**src/rtl/fft_pkg.sv**
```systemverilog
// Shared types and constant helpers for the radix-2 FFT stage pipeline:
// twiddle generation, butterfly mode selection and lane slicing.
package fft_pkg;

  localparam int FFT_N   = 3;
  localparam int FFT_W   = 2 ** FFT_N;
  localparam int FFT_PTS = 8;

  typedef enum int {TW_ONE, TW_NEGJ, TW_MULT} tw_mode_e;

  // c = cos, s = -sin, both Q2.(W-2)
  typedef struct packed {
    logic signed [31:0] c;
    logic signed [31:0] s;
  } twid_t;

  function automatic int fft_rnd(input int w);
    return 2 ** (w - 3);
  endfunction

  localparam int FFT_RND = fft_rnd(FFT_W);

  function automatic int lane_lo(input int k, input int w);
    return k * w;
  endfunction

  function automatic tw_mode_e tw_mode(input int t, input int pts);
    if (t == 0)            return TW_ONE;
    else if (t == pts / 4) return TW_NEGJ;
    else                   return TW_MULT;
  endfunction

  // Elaboration-time only: rounds exp(-j2*pi*t/pts) to nearest Q2.(w-2).
  function automatic twid_t twiddle(input int t, input int pts, input int w);
    real ang, one;
    twid_t r;
    ang  = 2.0 * 3.14159265358979 * t / pts;
    one  = real'(2 ** (w - 2));
    r.c  = $rtoi($floor(one * $cos(ang) + 0.5));
    r.s  = $rtoi($floor(-one * $sin(ang) + 0.5));
    return r;
  endfunction

endpackage

```
**src/rtl/fft_stage_pipe_if.sv**
```systemverilog
// Frame handshake bundle between FFT stages: input frame, output frame,
// valid/ready on each side and the sticky overflow flag.
interface fft_stage_pipe_if #(
  parameter int W   = 8,
  parameter int PTS = 8
);
  logic             in_valid;
  logic             in_ready;
  logic [PTS*W-1:0] in_r;
  logic [PTS*W-1:0] in_i;
  logic             out_valid;
  logic             out_ready;
  logic [PTS*W-1:0] out_r;
  logic [PTS*W-1:0] out_i;
  logic             ovf;

  modport master (
    output in_valid, in_r, in_i, out_ready,
    input  in_ready, out_valid, out_r, out_i, ovf
  );

  modport slave (
    input  in_valid, in_r, in_i, out_ready,
    output in_ready, out_valid, out_r, out_i, ovf
  );
endinterface

```
**src/rtl/fft_bfly_pipe.sv**
```systemverilog
// Two-register complex butterfly with a fixed twiddle.
// FFT_STAGE_SCALE_EN: halve every sum (round half up) and never flag overflow.
module fft_bfly_pipe
  import fft_pkg::*;
#(
  parameter int       W    = 8,
  parameter tw_mode_e MODE = TW_ONE,
  parameter int       TC   = 0,
  parameter int       TS   = 0
) (
  input  logic                clk,
  input  logic                rst,
  input  logic                en_i,
  input  logic signed [W-1:0] a_r_i,
  input  logic signed [W-1:0] a_i_i,
  input  logic signed [W-1:0] b_r_i,
  input  logic signed [W-1:0] b_i_i,
  output logic        [W-1:0] y0_r_o,
  output logic        [W-1:0] y0_i_o,
  output logic        [W-1:0] y1_r_o,
  output logic        [W-1:0] y1_i_o,
  output logic                ovf_o
);
  localparam logic signed [W-1:0] C   = W'(TC);
  localparam logic signed [W-1:0] S   = W'(TS);
  localparam logic signed [2*W:0] RND = (2*W+1)'(fft_rnd(W));

  logic signed [W-1:0] a_r_q, a_i_q, nbr;
  logic signed [W:0]   wb_r_d, wb_i_d, wb_r_q, wb_i_q;
  logic signed [2*W:0] pr, pi;
  logic        [W:0]   s0_r, s0_i, s1_r, s1_i;
  logic        [W-1:0] y0_r_q, y0_i_q, y1_r_q, y1_i_q;

  always_comb begin
    pr  = b_r_i * C - b_i_i * S + RND;
    pi  = b_r_i * S + b_i_i * C + RND;
    nbr = -b_r_i;
    case (MODE)
      TW_ONE: begin
        wb_r_d = {b_r_i[W-1], b_r_i};
        wb_i_d = {b_i_i[W-1], b_i_i};
      end
      TW_NEGJ: begin
        // -j*b; -b_r wraps at W bits so -min stays -min
        wb_r_d = {b_i_i[W-1], b_i_i};
        wb_i_d = {nbr[W-1], nbr};
      end
      default: begin
        wb_r_d = (W+1)'(pr >>> (W - 2));
        wb_i_d = (W+1)'(pi >>> (W - 2));
      end
    endcase
  end

  assign s0_r = {a_r_q[W-1], a_r_q} + wb_r_q;
  assign s0_i = {a_i_q[W-1], a_i_q} + wb_i_q;
  assign s1_r = {a_r_q[W-1], a_r_q} - wb_r_q;
  assign s1_i = {a_i_q[W-1], a_i_q} - wb_i_q;

`ifdef FFT_STAGE_SCALE_EN
  function automatic logic [W-1:0] red(input logic [W:0] s);
    logic [W:0] t;
    t = s + (W+1)'(1);
    return t[W:1];
  endfunction
  assign ovf_o = 1'b0;
`else
  function automatic logic [W-1:0] red(input logic [W:0] s);
    return s[W-1:0];
  endfunction
  assign ovf_o = (s0_r[W] ^ s0_r[W-1]) | (s0_i[W] ^ s0_i[W-1]) |
                 (s1_r[W] ^ s1_r[W-1]) | (s1_i[W] ^ s1_i[W-1]);
`endif

  always_ff @(posedge clk or posedge rst) begin
    if (rst) begin
      a_r_q  <= '0;
      a_i_q  <= '0;
      wb_r_q <= '0;
      wb_i_q <= '0;
      y0_r_q <= '0;
      y0_i_q <= '0;
      y1_r_q <= '0;
      y1_i_q <= '0;
    end else if (en_i) begin
      a_r_q  <= a_r_i;
      a_i_q  <= a_i_i;
      wb_r_q <= wb_r_d;
      wb_i_q <= wb_i_d;
      y0_r_q <= red(s0_r);
      y0_i_q <= red(s0_i);
      y1_r_q <= red(s1_r);
      y1_i_q <= red(s1_i);
    end
  end

  assign y0_r_o = y0_r_q;
  assign y0_i_o = y0_i_q;
  assign y1_r_o = y1_r_q;
  assign y1_i_o = y1_i_q;
endmodule

```
**src/rtl/fft_stage_pipe.sv**
```systemverilog
// One pipelined radix-2 DIT stage over a 2**LOG2_PTS-point complex frame.
// Owns the valid pipe, the shared advance enable and the sticky overflow.
module fft_stage_pipe
  import fft_pkg::*;
#(
  parameter int N        = 3,
  parameter int LOG2_PTS = 3,
  parameter int STAGE    = 1
) (
  input  logic            clk,
  input  logic            rst,
  fft_stage_pipe_if.slave bus
);
  localparam int W   = 2 ** N;
  localparam int PTS = 2 ** LOG2_PTS;
  localparam int H   = 2 ** STAGE;
  localparam int NB  = PTS / 2;

  logic          en;
  logic [1:0]    vld_q;
  logic          ovf_q;
  logic [NB-1:0] bf_ovf;

  // Whole pipe stalls together so out_* holds while the sink refuses it.
  assign en            = !vld_q[1] || bus.out_ready;
  assign bus.in_ready  = en;
  assign bus.out_valid = vld_q[1];
  assign bus.ovf       = ovf_q;

  always_ff @(posedge clk or posedge rst) begin
    if (rst) begin
      vld_q <= '0;
      ovf_q <= 1'b0;
    end else if (en) begin
      vld_q <= {vld_q[0], bus.in_valid};
      if (vld_q[0] && |bf_ovf) ovf_q <= 1'b1;
    end
  end

  for (genvar g = 0; g < NB; g++) begin : g_bfly
    localparam int       I  = (g / H) * 2 * H + (g % H);
    localparam int       T  = (I % H) * (PTS / (2 * H));
    localparam twid_t    TW = twiddle(T, PTS, W);
    localparam tw_mode_e M  = tw_mode(T, PTS);
    localparam int       LA = lane_lo(I, W);
    localparam int       LB = lane_lo(I + H, W);

    fft_bfly_pipe #(
      .W   (W),
      .MODE(M),
      .TC  (int'(TW.c)),
      .TS  (int'(TW.s))
    ) u_bfly (
      .clk   (clk),
      .rst   (rst),
      .en_i  (en),
      .a_r_i (bus.in_r[LA +: W]),
      .a_i_i (bus.in_i[LA +: W]),
      .b_r_i (bus.in_r[LB +: W]),
      .b_i_i (bus.in_i[LB +: W]),
      .y0_r_o(bus.out_r[LA +: W]),
      .y0_i_o(bus.out_i[LA +: W]),
      .y1_r_o(bus.out_r[LB +: W]),
      .y1_i_o(bus.out_i[LB +: W]),
      .ovf_o (bf_ovf[g])
    );
  end
endmodule
```
**src/flat_wrapper.sv**
```systemverilog
// flat-port wrapper written by rule: the top's interface ports become plain ports
module fft_stage_pipe_flat import fft_pkg::*;
#(
  parameter int N        = 3,
  parameter int LOG2_PTS = 3,
  parameter int STAGE    = 1
)
  (clk, rst, bus_in_valid, bus_in_r, bus_in_i, bus_out_ready, bus_in_ready, bus_out_valid, bus_out_r, bus_out_i, bus_ovf);
  fft_stage_pipe_if bus_i ();
  input  logic clk;
  input  logic rst;
  input wire logic [$bits(bus_i.in_valid)-1:0] bus_in_valid;
  input wire logic [$bits(bus_i.in_r)-1:0] bus_in_r;
  input wire logic [$bits(bus_i.in_i)-1:0] bus_in_i;
  input wire logic [$bits(bus_i.out_ready)-1:0] bus_out_ready;
  output wire logic [$bits(bus_i.in_ready)-1:0] bus_in_ready;
  output wire logic [$bits(bus_i.out_valid)-1:0] bus_out_valid;
  output wire logic [$bits(bus_i.out_r)-1:0] bus_out_r;
  output wire logic [$bits(bus_i.out_i)-1:0] bus_out_i;
  output wire logic [$bits(bus_i.ovf)-1:0] bus_ovf;
  assign bus_i.in_valid = bus_in_valid;
  assign bus_i.in_r = bus_in_r;
  assign bus_i.in_i = bus_in_i;
  assign bus_i.out_ready = bus_out_ready;
  assign bus_in_ready = bus_i.in_ready;
  assign bus_out_valid = bus_i.out_valid;
  assign bus_out_r = bus_i.out_r;
  assign bus_out_i = bus_i.out_i;
  assign bus_ovf = bus_i.ovf;
  fft_stage_pipe #(.N(N), .LOG2_PTS(LOG2_PTS), .STAGE(STAGE)) u_core (.clk(clk), .rst(rst), .bus(bus_i));
endmodule
```
**config.mk**
```make
export PLATFORM = ihp-sg13g2
export DESIGN_NAME = fft_stage_pipe_flat
export DESIGN_NICKNAME = d
export VERILOG_FILES = /design/src/rtl/fft_pkg.sv /design/src/rtl/fft_stage_pipe_if.sv /design/src/rtl/fft_bfly_pipe.sv /design/src/rtl/fft_stage_pipe.sv /design/src/flat_wrapper.sv
export SDC_FILE = /design/constraint.sdc
export NUM_CORES = 1
export LEC_CHECK = 0
export BUFFER_PORTS_ARGS = -buffer_cell sg13g2_buf_2
export CELL_PAD_IN_SITES_DETAIL_PLACEMENT = 0
export CELL_PAD_IN_SITES_GLOBAL_PLACEMENT = 1
export CORE_MARGIN = 25
export CORE_UTILIZATION = 41
export DETAILED_ROUTE_END_ITERATION = 16
export GPL_TIMING_DRIVEN = 0
export PLACE_DENSITY_LB_ADDON = 0.25
export SYNTH_ARGS = -nofsm -noshare
export SYNTH_HDL_FRONTEND = slang
export SYNTH_SLANG_ARGS = --single-unit
```
**constraint.sdc**
```tcl
create_clock -name clk -period 5 [get_ports clk]
set_input_delay 0.5 -clock clk [delete_from_list [all_inputs] [get_ports clk]]
set_output_delay 0.5 -clock clk [all_outputs]
set_load 0.01 [all_outputs]
```
Yosys cells after proc, flatten, opt, wreduce, memory -nomap -nowiden --
Index checks and enable logic that the tools add are counted.
Cells by class: bitwise logic cells 28, add/sub/neg operators 18, reduce and logical (&&, ||, !) cells 5
Operators by type and width (count):
- 8-bit by 8-bit adder with 9-bit output | 8
- 8-bit by 8-bit subtractor with 9-bit output | 8
- 8-bit negation | 2
- 1-bit bitwise XOR | 16
- 1-bit OR | 12
- 4-bit OR reduction | 1
- 2-bit AND reduction | 1
- 1-bit logical AND | 1
- 1-bit logical NOT | 1
- 1-bit logical OR | 1
Storage, ports and cells: output and inout port bits 131, register bits 259

Depth between registers and ports, before layout --
Gate-level depths: netlist (run 1).
depth after elaboration 8, mapped depth 14

Modules after synthesis --
A second synthesis (run 1) with hierarchy kept.
Second synthesis, totals: cell total of the unflattened synthesis 1432, area total of the unflattened synthesis 25310.8 µm²
By module, submodules not included:
- fft_bfly_pipe at u_core.g_bfly[1].u_bfly ... | area an instance 6345.0 µm², instances 2, cells an instance 360
- fft_bfly_pipe at u_core.g_bfly[0].u_bfly ... | area an instance 6194.3 µm², instances 2, cells an instance 351
- fft_stage_pipe | area an instance 232.2 µm², instances 1, cells an instance 10

Least setup slack after synthesis (run 1) --
No wires, ideal clock.
kind register to register, start point reg u_core.g_bfly[2].u_bfly.wb_r_q[1], end point reg u_core.ovf_q (netlist: u_core.bus.ovf), path slack 3.347 ns, stages on the path, launching flop included 13, buffers on the path 2, clock period less this slack 1.653 ns, data required time 4.878 ns, library setup time 0.122 ns, arrival time 1.531 ns, path through dfrbpq_1 -> buf_8 -> a22oi_1 -> nor2_2 -> a221oi_1 -> a21o_1 -> buf_4 -> a21oi_2 -> and2_1 -> nor4_2 -> and4_1 -> and4_1 -> a21oi_2
On the way: longest elaborated chain between the ends 8, elaborated cells on any way between the ends 10
Ends and longest elaborated chain:
- start, declared | RTL line fft_bfly_pipe.sv:29 | logic signed [W:0] wb_r_d, wb_i_d, wb_r_q, wb_i_q;
- start signal, assigned | RTL line fft_bfly_pipe.sv:88 | wb_r_q <= wb_r_d;
- 8-bit by 8-bit adder with 9-bit output | RTL line fft_bfly_pipe.sv:55 | assign s0_r = {a_r_q[W-1], a_r_q} + wb_r_q;
- 1-bit bitwise XOR | RTL line fft_bfly_pipe.sv:71 | assign ovf_o = (s0_r[W] ^ s0_r[W-1]) | (s0_i[W] ^ s0_i[W-1]) |
- 1-bit OR | RTL line fft_bfly_pipe.sv:71
- 1-bit OR * | RTL line fft_bfly_pipe.sv:71
- 1-bit OR * | RTL line fft_bfly_pipe.sv:72 | (s1_r[W] ^ s1_r[W-1]) | (s1_i[W] ^ s1_i[W-1]);
- 4-bit OR reduction * | RTL line fft_stage_pipe.sv:36 | if (vld_q[0] && |bf_ovf) ovf_q <= 1'b1;
- 1-bit logical AND * | RTL line fft_stage_pipe.sv:36
- 2-bit AND reduction (no line) *
- end signal, assigned | RTL line fft_stage_pipe.sv:33 | ovf_q <= 1'b0;
- end signal, assigned | RTL line fft_stage_pipe.sv:36
- end, declared | RTL line fft_stage_pipe.sv:21 | logic ovf_q;
Every way passes the cells marked *; elsewhere a longest branch is shown, timed or not. A chain may end at the register's enable or synchronous reset.

Worst setup path in the final report (run 1) --
start point in bus_out_ready, end point out bus_in_ready
On the way: longest elaborated chain between the ends 1
Ends and longest elaborated chain:
- start, declared | RTL line flat_wrapper.sv:15 | input wire logic [$bits(bus_i.out_ready)-1:0] bus_out_ready;
- 1-bit logical OR | RTL line fft_stage_pipe.sv:25 | assign en = !vld_q[1] || bus.out_ready;
- end, declared | RTL line flat_wrapper.sv:16 | output wire logic [$bits(bus_i.in_ready)-1:0] bus_in_ready;
Every way passes these cells.

==> summary.md, run 1 <==
| Metric | Value |
|---|---|
| Outcome | `finished, final reports clean` |
| Footprint of the multi-input gates | `0.0127 mm2` |
| Core area | `0.0653 mm2` |
| First-pass DRT Iterations | `5` |
| Hold buffer count at CTS | `0` |
| Post-synthesis sequential area ratio | `0.450` |
| H-tree Lvls | `3` |
| Tmin final | `2.10 ns` |
| Post-synth cell types | `39` |
| Diode count | `0` |
| Critical Path Sink Type | `output port` |
| Initial antenna violation count | `0` |
| Chip width | `roughly 310 um` |
| Share of layout cells above drive strength 1 | `0.188` |
| Via count | `13100` |
| Hold path start | `u_core.g_bfly[1].u_bfly.y1_i_o[1]$_DFFE_PP0P_` |
| Clk Latency, worst-skew pair | `0.31 ns` |
| Total grt overflow | `0` |
| Pin count of the biggest net entering global routing | `9` |
| CTS tree | `done` |
| Post-synthesis xor/xnor area fraction | `0.0918` |
| Crit-path max FO | `8` |
| Mux share of post-synthesis cell area | `0.0565` |
| CTS resizes | `0` |
| Primary FF master, synth | `dfrbpq_1` |
| Post-DR wirelength/cell | `around 33 um` |
| Slew @ Worst Pin | `0.355 ns` |
| FF-to-FF path depth | `12` |
| DRC viols | `0` |
| Achievable Freq | `between 0.4 and 0.5 GHz` |
| Maximum VDD drop | `3.69 mV` |
| CTS Root Cell | `buf_8` |
| Final GP Congestion | `0.547` |
| Yosys reg bits | `251` |
| Yosys warning count | `1` |
| Worst reg2reg setup slack | `2.97 ns` |
| Dpl cells | `2119` |
| Hold Path Stages | `2` |
| Largest family of logic cells by synthesized area | `simple AND/OR/NAND/NOR gates` |
| Metal2 wire length | `36300 um` |
| Setup TNS | `0 ns` |
| FF/Latch Area | `0.0123 mm2` |
| Cell Pwr Density | `~220 mW/mm2` |
| DP Area | `0.0306 mm2` |
| Reg-to-reg startpoint | `u_core.g_bfly[2].u_bfly.wb_r_q[6]$_DFFE_PP0P_` |
| Synthesized-area fraction occupied by and/or/nand/nor cells | `0.181` |
| Final WL | `71700 um` |
| Final Setup Violations | `0` |
| Post-Syn Nets | `1871` |
| Slew HR | `0.858` |
| CTS Buf Count | `41` |
| Port-buffer cells | `260` |
| Vias/cell | `6.06` |
| Period Utilization, post-route | `0.420` |
| Detail Route Antenna Nets | `0` |
| Die Height | `308 um` |
| Setup bufs post-CTS | `0` |
| Max-fanout violation count | `0` |
| Fillers | `3889` |
| Vias in the first global route | `13800` |
| Final-report hold violation count | `0` |
| Post-synthesis compound-gate area fraction | `0.134` |
| Metal4 wire len | `2330 um` |
| P&R area growth vs syn | `18.1%` |
| Min-delay worst type | `reg2reg` |
| Clock sink total | `251` |
| Hold Path Sink | `u_core.g_bfly[1].u_bfly.y1_i_o[1]$_DFFE_PP0P_` |
| Kind of critical path | `in2out` |
| Synth Cell Area | `0.0273 mm2` |
| Leakage power figure | `between 2 and 2.5 uW` |
| RR Endpoint | `u_core.bus.ovf$_DFFE_PP0P_` |
| Crit path DAT | `1.60 ns` |
| Initial Util | `0.419` |
| First-pass GRT wire length | `104000 um` |
| HPWL Detailed | `roughly 58000 um` |
| Clk slew on worst S/H paths | `0.03 ns` |
| Area of the die | `0.0950 mm2` |
| Critical path data required time | `4.50 ns` |
| Fin cells | `2161` |
| Synthesized instance count | `around 1700` |
| Total Routing Usage GR | `0.0977` |
| Drt first-iter violations | `571` |
| Deepest clock path buffer count | `3` |
| Slew Viols, Final | `0` |
| Hold_ws | `0.302 ns` |
| Num ports | `~260` |
| Site Rows | `67` |
| WL Metal3 | `about 33000 um` |
| Util after Layout | `0.495` |
| RSZ-0062 raised after global routing | `false` |
| Fin area | `between 0.03 and 0.04 mm2` |
| Max-cap violation count | `0` |
| Setup crit start kind | `input port` |
| Mean Syn Cell Area | `15.7 um2` |
| Tap cells | `0` |
| Final Skew | `around 0.012 ns` |
| Nets | `2294` |
## state kept, by name (all words and copies together) (netlist names)
| name | count |
|---|---|
| u_core.g_bfly.u_bfly.y1_i_o | 32 |
| u_core.g_bfly.u_bfly.y0_i_o | 28 |
| u_core.g_bfly.u_bfly.a_r_q | 32 |
| u_core.g_bfly.u_bfly.wb_i_q | 32 |
| u_core.vld_q | 2 |
| u_core.g_bfly.u_bfly.a_i_q | 32 |
| u_core.bus.ovf | 1 |
| u_core.g_bfly.u_bfly.y0_r_o | 28 |
| u_core.g_bfly.u_bfly.y1_r_o | 32 |
| u_core.g_bfly.u_bfly.wb_r_q | 32 |
## per-layer routing
metal | vias up | GRT usage | part of all wire
Metal5 | - | 0 | 0.00014
Metal4 | 4 | 0.00266 | 0.032
Metal3 | 261 | 0.161 | 0.46
Metal2 | 6045 | 0.234 | 0.51
Metal1 | 6790 | - | -
## how the worst max path moves through the flow
| stage | from | endpoint | slack (ns) | cells past startpoint |
|---|---|---|---|---|
| global placement | rst | u_core.g_bfly[3].u_bfly.a_r_q[0]$_DFFE_PP0P_ | -2.01 | 2 |
| finish | bus_out_ready | bus_in_ready | 2.90 | 8 |
| CTS | bus_out_ready | bus_in_ready | 2.88 | 8 |
| global route | u_core.g_bfly[2].u_bfly.wb_r_q[6]$_DFFE_PP0P_ | u_core.bus.ovf$_DFFE_PP0P_ | 2.81 | 12 |
| floorplan | rst | u_core.bus.ovf$_DFFE_PP0P_ | 0.05 | 1 |
| detailed placement | bus_out_ready | u_core.g_bfly[2].u_bfly.wb_i_q[6]$_DFFE_PP0P_ | 2.88 | 9 |
## worst max-delay path, cell delays in order
cell and delay (ns):
buf_2 0.05, nand2b_1 0.06, buf_1 0.18, buf_16 0.13
buf_1 0.20, buf_1 0.14, buf_1 0.20, buf_2 0.14
## cell usage after synthesis (all sizes together), types with 5 or more instances
library cell | n | area [um2]
or4 | 5 | 72.6
nor4 | 13 | 163
dfrbpq | 251 | 12300
o21ai | 143 | 1300
and4 | 8 | 123
a221oi | 29 | 421
and2 | 23 | 209
nor2 | 202 | 1480
xor2 | 66 | 958
and3 | 6 | 76.2
nand2b | 63 | 572
nand4 | 13 | 142
nand3b | 6 | 76.2
mux2 | 85 | 1540
nor3 | 28 | 269
a22oi | 20 | 217
or2 | 17 | 156
xnor2 | 107 | 1550
nor2b | 53 | 503
nand3 | 19 | 172
inv | 59 | 323
buf | 213 | 2060
a21oi | 170 | 1550
nand2 | 124 | 900
a21o | 14 | 178
## layout make-up
| cell class | instances | share of cell area |
|---|---|---|
| sequential | 251 | 0.381 |
| timing repair buffer | 380 | 0.100 |
| buffer | 213 | 0.0640 |
| multi-input combinational | 1216 | 0.392 |
| clock buffer | 42 | 0.0529 |
| inverter | 59 | 0.0100 |
## stage by stage
stage | power [uW] | setup slack, ns
after floorplan | 4790 | 0.0505
after global placement | 5560 | -2.01
after detailed placement | 5580 | 2.88
after CTS | 7300 | 2.88
after global routing | 7600 | 2.81
final | 7250 | 2.90
## cells by family (layout without fill, tap and decap cells)
| kind of cell | count (synthesis) | after routing |
|---|---|---|
| flops | 251 | 251 |
| simple gates | 582 | 582 |
| compound gates | 376 | 376 |
| buf+inv | 272 | 694 |
| mux | 85 | 85 |
| xor+xnor | 173 | 173 |
## cells in the final DEF (no fill, tap or decap), types with 11 or more instances in the layout
cell / instances
a21o_1: 14
or2_1: 16
buf_8: 18
nand3_1: 19
buf_4: 18
xor2_1: 66
nand2b_1: 63
nor2_1: 197
o21ai_1: 143
buf_1: 253
nor4_1: 11
and2_1: 23
nand4_1: 13
mux2_1: 84
nor2b_1: 47
buf_16: 37
dfrbpq_1: 251
a21oi_1: 168
nand2_1: 124
a221oi_1: 29
xnor2_1: 107
nor3_1: 26
buf_2: 309
inv_1: 58
a22oi_1: 20
## power by group
part / total, uW / switching, uW / internal [uW]
Combinational: 2010 / 1110 / 893
Clock: 1710 / 621 / 1090
Sequential: 3530 / 155 / 3380
Total: 7250 / 1890 / 5360
Power figures use the tool's default switching activity.
==> run 2, diff against run 1 <==
CORE_UTILIZATION = 46   (was 41)
clock period = 2.1 ns   (was 5 ns; I/O delays follow)
==> run 2 against run 1 <==
Total power increased by 140%. Critical endpoint is now u_core.bus.ovf$_DFFE_PP0P_. Register-to-register slack got worse by 2.8 ns. Design area about the same. Die area decreased by 9.1%. Utilization increased by 5.4 points. Global-route usage increased by 0.74 points. Sequential share of layout area about the same. Critical path depth increased by 4. Clock-buffer cell count unchanged. Combinational power increased by 140%. Flip-flop and latch count unchanged.
==> summary.md, run 2 (synthesis results as in run 1) <==
| Metric | Value |
|---|---|
| Outcome | `finished, final reports clean` |
| CTS Root Cell | `buf_8` |
| Fillers | `3377` |
| Final GP Congestion | `0.551` |
| Share of layout cells above drive strength 1 | `0.189` |
| Hold buffer count at CTS | `0` |
| Crit-path max FO | `6` |
| Vias in the first global route | `13900` |
| Util after Layout | `0.549` |
| Vias/cell | `6.06` |
| Slew HR | `0.851` |
| Port-buffer cells | `260` |
| Tmin final | `approximately 1.9 ns` |
| Final Skew | `around 0.0081 ns` |
| H-tree Lvls | `3` |
| Max-fanout violation count | `0` |
| Critical Path Sink Type | `register` |
| Total Routing Usage GR | `0.105` |
| Final WL | `69200 um` |
| RR Endpoint | `u_core.bus.ovf$_DFFE_PP0P_` |
| CP Depth | `12` |
| Crit path DAT | `2.12 ns` |
| Setup TNS | `0 ns` |
| Fin area | `0.0323 mm2` |
| Slew Viols, Final | `0` |
| Num ports | `263` |
| DP Area | `0.0306 mm2` |
| DRC viols | `0` |
| Leakage power figure | `about 1.9 uW` |
| Total grt overflow | `0` |
| First-pass GRT wire length | `~100000 um` |
| CTS tree | `done` |
| Site Rows | `64` |
| Maximum VDD drop | `6.42 mV` |
| Hold Path Stages | `3` |
| Detail Route Antenna Nets | `0` |
| Footprint of the multi-input gates | `around 0.013 mm2` |
| Cell with the largest stage delay on the worst path | `a221oi_1` |
| Cell Pwr Density | `533 mW/mm2` |
| P&R area growth vs syn | `18.1%` |
| Commonest non-fill, non-tap cell in the layout | `buf_2` |
| CTS Buf Count | `41` |
| Cell Chain, Critical Path | `buf_8, a22oi_1, nor2_2, a221oi_1, a21o_1, buf_4, a21oi_2, and2_1, nor4_2, and4_1, and4_1, a21oi_2` |
| Clk Latency, worst-skew pair | `0.30 ns` |
| Clk slew on worst S/H paths | `0.03 ns` |
| RSZ-0062 raised after global routing | `false` |
| Tap cells | `0` |
| Drt first-iter violations | `828` |
| Die Height | `approximately 290 um` |
| Metal2 wire length | `35600 um` |
| Fin cells | `2162` |
| Pin count of the biggest net entering global routing | `9` |
| Kind of critical path | `reg2reg` |
| Hold Path Sink | `u_core.g_bfly[0].u_bfly.wb_r_q[3]$_DFFE_PP0P_` |
| Final-report hold violation count | `0` |
| HPWL Detailed | `56300 um` |
| Most frequent cells in the layout | `buf_2, buf_1, dfrbpq_1` |
| Bufs and invs on worst path | `2` |
| Initial Util | `0.465` |
| Reg-to-reg startpoint | `u_core.g_bfly[2].u_bfly.wb_r_q[1]$_DFFE_PP0P_` |
| Achievable Freq | `0.514 GHz` |
| Diode count | `0` |
| Deepest clock path buffer count | `3` |
| Delay-heaviest family, CP | `compound AO/OA/AOI/OAI gates` |
| Nets | `2295` |
| Max-cap violation count | `0` |
| Initial antenna violation count | `0` |
| Dpl cells | `about 2100` |
| Worst reg2reg setup slack | `about 0.15 ns` |
| Final Setup Violations | `0` |
| Min-delay worst type | `in2reg` |
| Core area | `a little under 0.06 mm2` |
| Period Utilization, post-route | `0.927` |
| Metal4 wire len | `1700 um` |
| WL Metal3 | `32000 um` |
| Via count | `13100` |
| Post-DR wirelength/cell | `roughly 32 um` |
| First-pass DRT Iterations | `5` |
| Hold path start | `bus_in_r[19]` |
| Chip width | `~290 um` |
| CP peak stage delay | `0.30 ns` |
| Slew @ Worst Pin | `~0.37 ns` |
| Critical path data required time | `2.28 ns` |
| Area of the die | `0.0863 mm2` |
| Clock sink total | `251` |
| FF/Latch Area | `0.0123 mm2` |
| FF-to-FF path depth | `12` |
| Setup crit start kind | `register` |
==> run 2: cell types whose count changed in the layout (fill, tap and decap cells not counted) <==
| cell | before | now |
|---|---|---|
| buf_2 | 309 | 310 |
| inv_4 | 0 | 1 |
| inv_1 | 58 | 57 |
==> run 2: tightest hold or removal path, stage by stage <==
cell and delay (ns):
buf_2 0.06, nand2_1 0.03, o21ai_1 0.04
==> run 2: area by class of cell <==
cell class,count,area share
multi-input cells,1216,0.392
flip-flops and latches,251,0.381
repair buffers,381,0.100
plain buffers,213,0.0639
clock buffers,42,0.0529
inverters,59,0.0102
==> run 2: power by group <==
group / switching [uW] / internal (uW)
clock: 1460 / 2600
sequential: 367 / 8040
combinational: 2640 / 2130
total: 4460 / 12800
==> run 2: worst max-delay path by stage <==
stage / slack (ns) / end / from
finish: 0.15 / u_core.bus.ovf$_DFFE_PP0P_ / u_core.g_bfly[2].u_bfly.wb_r_q[1]$_DFFE_PP0P_
global route: 0.0002 / u_core.bus.ovf$_DFFE_PP0P_ / u_core.g_bfly[2].u_bfly.wb_r_q[1]$_DFFE_PP0P_
CTS: 0.12 / u_core.bus.ovf$_DFFE_PP0P_ / u_core.g_bfly[3].u_bfly.a_r_q[2]$_DFFE_PP0P_
detailed placement: 0.14 / u_core.bus.ovf$_DFFE_PP0P_ / u_core.g_bfly[3].u_bfly.a_r_q[2]$_DFFE_PP0P_
global placement: -0.08 / u_core.g_bfly[2].u_bfly.a_r_q[0]$_DFFE_PP0P_ / rst
floorplan: 0.45 / u_core.bus.ovf$_DFFE_PP0P_ / u_core.g_bfly[2].u_bfly.wb_r_q[1]$_DFFE_PP0P_
==> run 2: through the flow <==
| stage | hold slack (ns) | setup slack (ns) | power, uW |
|---|---|---|---|
| floorplan | 0.274 | 0.447 | 11300 |
| global placement | 0.291 | -0.0751 | 13100 |
| detailed placement | 0.292 | 0.136 | 13200 |
| CTS | 0.0441 | 0.116 | 17300 |
| global route | 0.0378 | 0.000240 | 18000 |
| finish | 0.0737 | 0.153 | 17200 |
==> run 2: timing repair <==
item / 4_1_cts / 5_1_grt
resized for setup: 0 / 1
setup endpoints to repair: 0 / 1
setup buffers: 0 / 0
==> run 2: layer usage <==
metal	up-vias	global-route usage	share of wire
Metal4	0	0.00241	0.025
Metal1	6785	-	-
Metal5	-	0	0
Metal2	6066	0.255	0.51
Metal3	252	0.171	0.46
==> run 3, diff against run 2 <==
CORE_ASPECT_RATIO = 1.2   (was not set)
==> run 3 against run 2 <==
Maximum frequency fell by 0.32%. Register-to-register slack barely moved. Sequential share of layout area barely moved. Flip-flop and latch count did not move. Clock-buffer cell count did not move. Clock power barely moved. Worst hold slack got worse by 0.0046 ns. Combinational power barely moved. Non-clock buffer count rose by 2. Critical path type unchanged.
==> summary.md, run 3 (synthesis results as in run 1) <==
| Metric | Value |
|---|---|
| Crit path DAT | `2.14 ns` |
| Final GP Congestion | `0.554` |
| Max-fanout violation count | `0` |
| Hold path start | `bus_in_i[2]` |
| Area of the die | `approximately 0.086 mm2` |
| Worst reg2reg setup slack | `0.15 ns` |
| Hold Path Sink | `u_core.g_bfly[0].u_bfly.a_i_q[2]$_DFFE_PP0P_` |
| Chip width | `roughly 270 um` |
| Total grt overflow | `0` |
| Maximum VDD drop | `9.10 mV` |
| HPWL Detailed | `between 50000 and 60000 um` |
| H-tree Lvls | `3` |
| Post-DR wirelength/cell | `~32 um` |
| Slew Viols, Final | `0` |
| Hold_ws | `0.0691 ns` |
| Final WL | `roughly 70000 um` |
| Final Setup Violations | `0` |
| CTS Root Cell | `buf_8` |
| Share of layout cells above drive strength 1 | `0.189` |
| Via count | `13200` |
| Min-delay worst type | `in2reg` |
| CTS Buf Count | `41` |
| Detail Route Antenna Nets | `0` |
| Net Sw Power | `4450 uW` |
| CTS tree | `done` |
| Fillers | `3321` |
| Max-cap violation count | `0` |
| Kind of critical path | `reg2reg` |
| Util after Layout | `0.551` |
| FF-to-FF path depth | `12` |
| RR Endpoint | `u_core.bus.ovf$_DFFE_PP0P_` |
| P&R area growth vs syn | `18.2%` |
| Vias/cell | `6.10` |
| Leakage power figure | `1.84 uW` |
| Crit-path max FO | `8` |
| Clk slew on worst S/H paths | `0.03 ns` |
| Total Routing Usage GR | `0.104` |
| Setup slack at placement | `approximately 0.16 ns` |
| Sw frac | `0.258` |
| Tmin final | `1.95 ns` |
| Cell Pwr Density | `~530 mW/mm2` |
| Int Power | `roughly 13000 uW` |
| Critical path data required time | `2.28 ns` |
| Final-report hold violation count | `0` |
| Core area | `0.0587 mm2` |
| Deepest clock path buffer count | `3` |
| Tot Pwr | `17200 uW` |
| Drt first-iter violations | `785` |
| Slew @ Worst Pin | `between 0.4 and 0.5 ns` |
| Vias in the first global route | `roughly 14000` |
| Commonest non-fill, non-tap cell in the layout | `buf_2` |
| Clock sink total | `about 250` |
| DP Area | `just over 0.03 mm2` |
| Port-buffer cells | `260` |
| Sequential share of power | `0.488` |
| Critical Path Source | `u_core.g_bfly[2].u_bfly.wb_r_q[6]$_DFFE_PP0P_` |
| Clock network fraction of design power | `0.235` |
| Setup crit start kind | `register` |
| Pin count of the biggest net entering global routing | `9` |
| Achievable Freq | `0.512 GHz` |
| Critical Path Sink Type | `register` |
| Period Utilization, post-route | `0.930` |
| First-pass DRT Iterations | `4` |
| Fin area | `0.0323 mm2` |
| Tap cells | `0` |
| Final setup margin | `0.147 ns` |
| Die Height | `317 um` |
| Initial antenna violation count | `0` |
| Initial Util | `0.466` |
| Clk Latency, worst-skew pair | `~0.3 ns` |
| First-pass GRT wire length | `between 100000 and 150000 um` |
| Hold Path Stages | `3` |
| Diode count | `0` |
| Outcome | `finished, final reports clean` |
| Reg-to-reg startpoint | `u_core.g_bfly[2].u_bfly.wb_r_q[6]$_DFFE_PP0P_` |
| Slew HR | `0.840` |
| Num ports | `263` |
| Combinational share of power | `0.277` |
| Nets | `approximately 2300` |
| Final Skew | `between 0.008 and 0.009 ns` |
| Most frequent cells in the layout | `buf_2, buf_1, dfrbpq_1` |
| DRC viols | `0` |
| Site Rows | `70` |
## run 3: cell count changes in the layout (fill, tap and decap cells not counted), sizes merged
cell  change
buf       +2
## run 3: worst max-delay path, cell delays in order, from the launching register on
cell and delay, ns:
dfrbpq_1 0.16, buf_1 0.10, buf_1 0.18, nor2b_1 0.10
a21oi_1 0.14, and4_1 0.19, nand4_1 0.09, or4_1 0.22
nor4_1 0.16, nand3_1 0.12, nor4_1 0.12, and4_1 0.20
a21oi_2 0.06
## run 3: timing repair
item,in CTS,in global routing
setup buffers,0,3
setup endpoints to repair,0,1
gates resized for setup,0,1
hold buffers,0,0
## run 3: through the flow
stage	TNS, ns	cells
floorplan	0	1739
detailed placement	0	2119
CTS	0	2161
finish	0	2164
global route	-0.00244	2164
global placement	-9.06	1999
## run 3: power by group through the flow
| stage | registers [uW] | clock network (uW) | logic (uW) |
|---|---|---|---|
| after floorplan | 8600 | 0 | 2710 |
| after global placement | 8440 | 0 | 4630 |
| after detailed placement | 8450 | 0 | 4780 |
| after CTS | 8410 | 4070 | 4810 |
| after global routing | 8500 | 4260 | 5260 |
| final | 8410 | 4040 | 4770 |
## run 3: worst max path at each step
| stage | end | slack (ns) |
|---|---|---|
| floorplan | u_core.bus.ovf$_DFFE_PP0P_ | 0.45 |
| global placement | u_core.g_bfly[2].u_bfly.wb_r_q[0]$_DFFE_PP0P_ | -0.13 |
| detailed placement | u_core.bus.ovf$_DFFE_PP0P_ | 0.16 |
| CTS | u_core.bus.ovf$_DFFE_PP0P_ | 0.13 |
| global route | u_core.bus.ovf$_DFFE_PP0P_ | -0.002 |
| finish | u_core.bus.ovf$_DFFE_PP0P_ | 0.15 |
## run 3: area by class of cell
type                            instances  area (um2)  share of cell area
Buffer                                213        2060              0.0639
Clock buffer                           42        1710              0.0529
Multi-Input combinational cell       1216       12700               0.392
Timing Repair Buffer                  383        3250               0.101
Sequential cell                       251       12300               0.380
Inverter                               59         328              0.0102
## run 3: routing by layer
metal / up-vias / track usage / wire (um)
Metal5: - / 0 / 8
Metal4: 2 / 0.00255 / 2090
Metal3: 236 / 0.169 / 31900
Metal2: 6166 / 0.253 / 36300
Metal1: 6788 / - / -
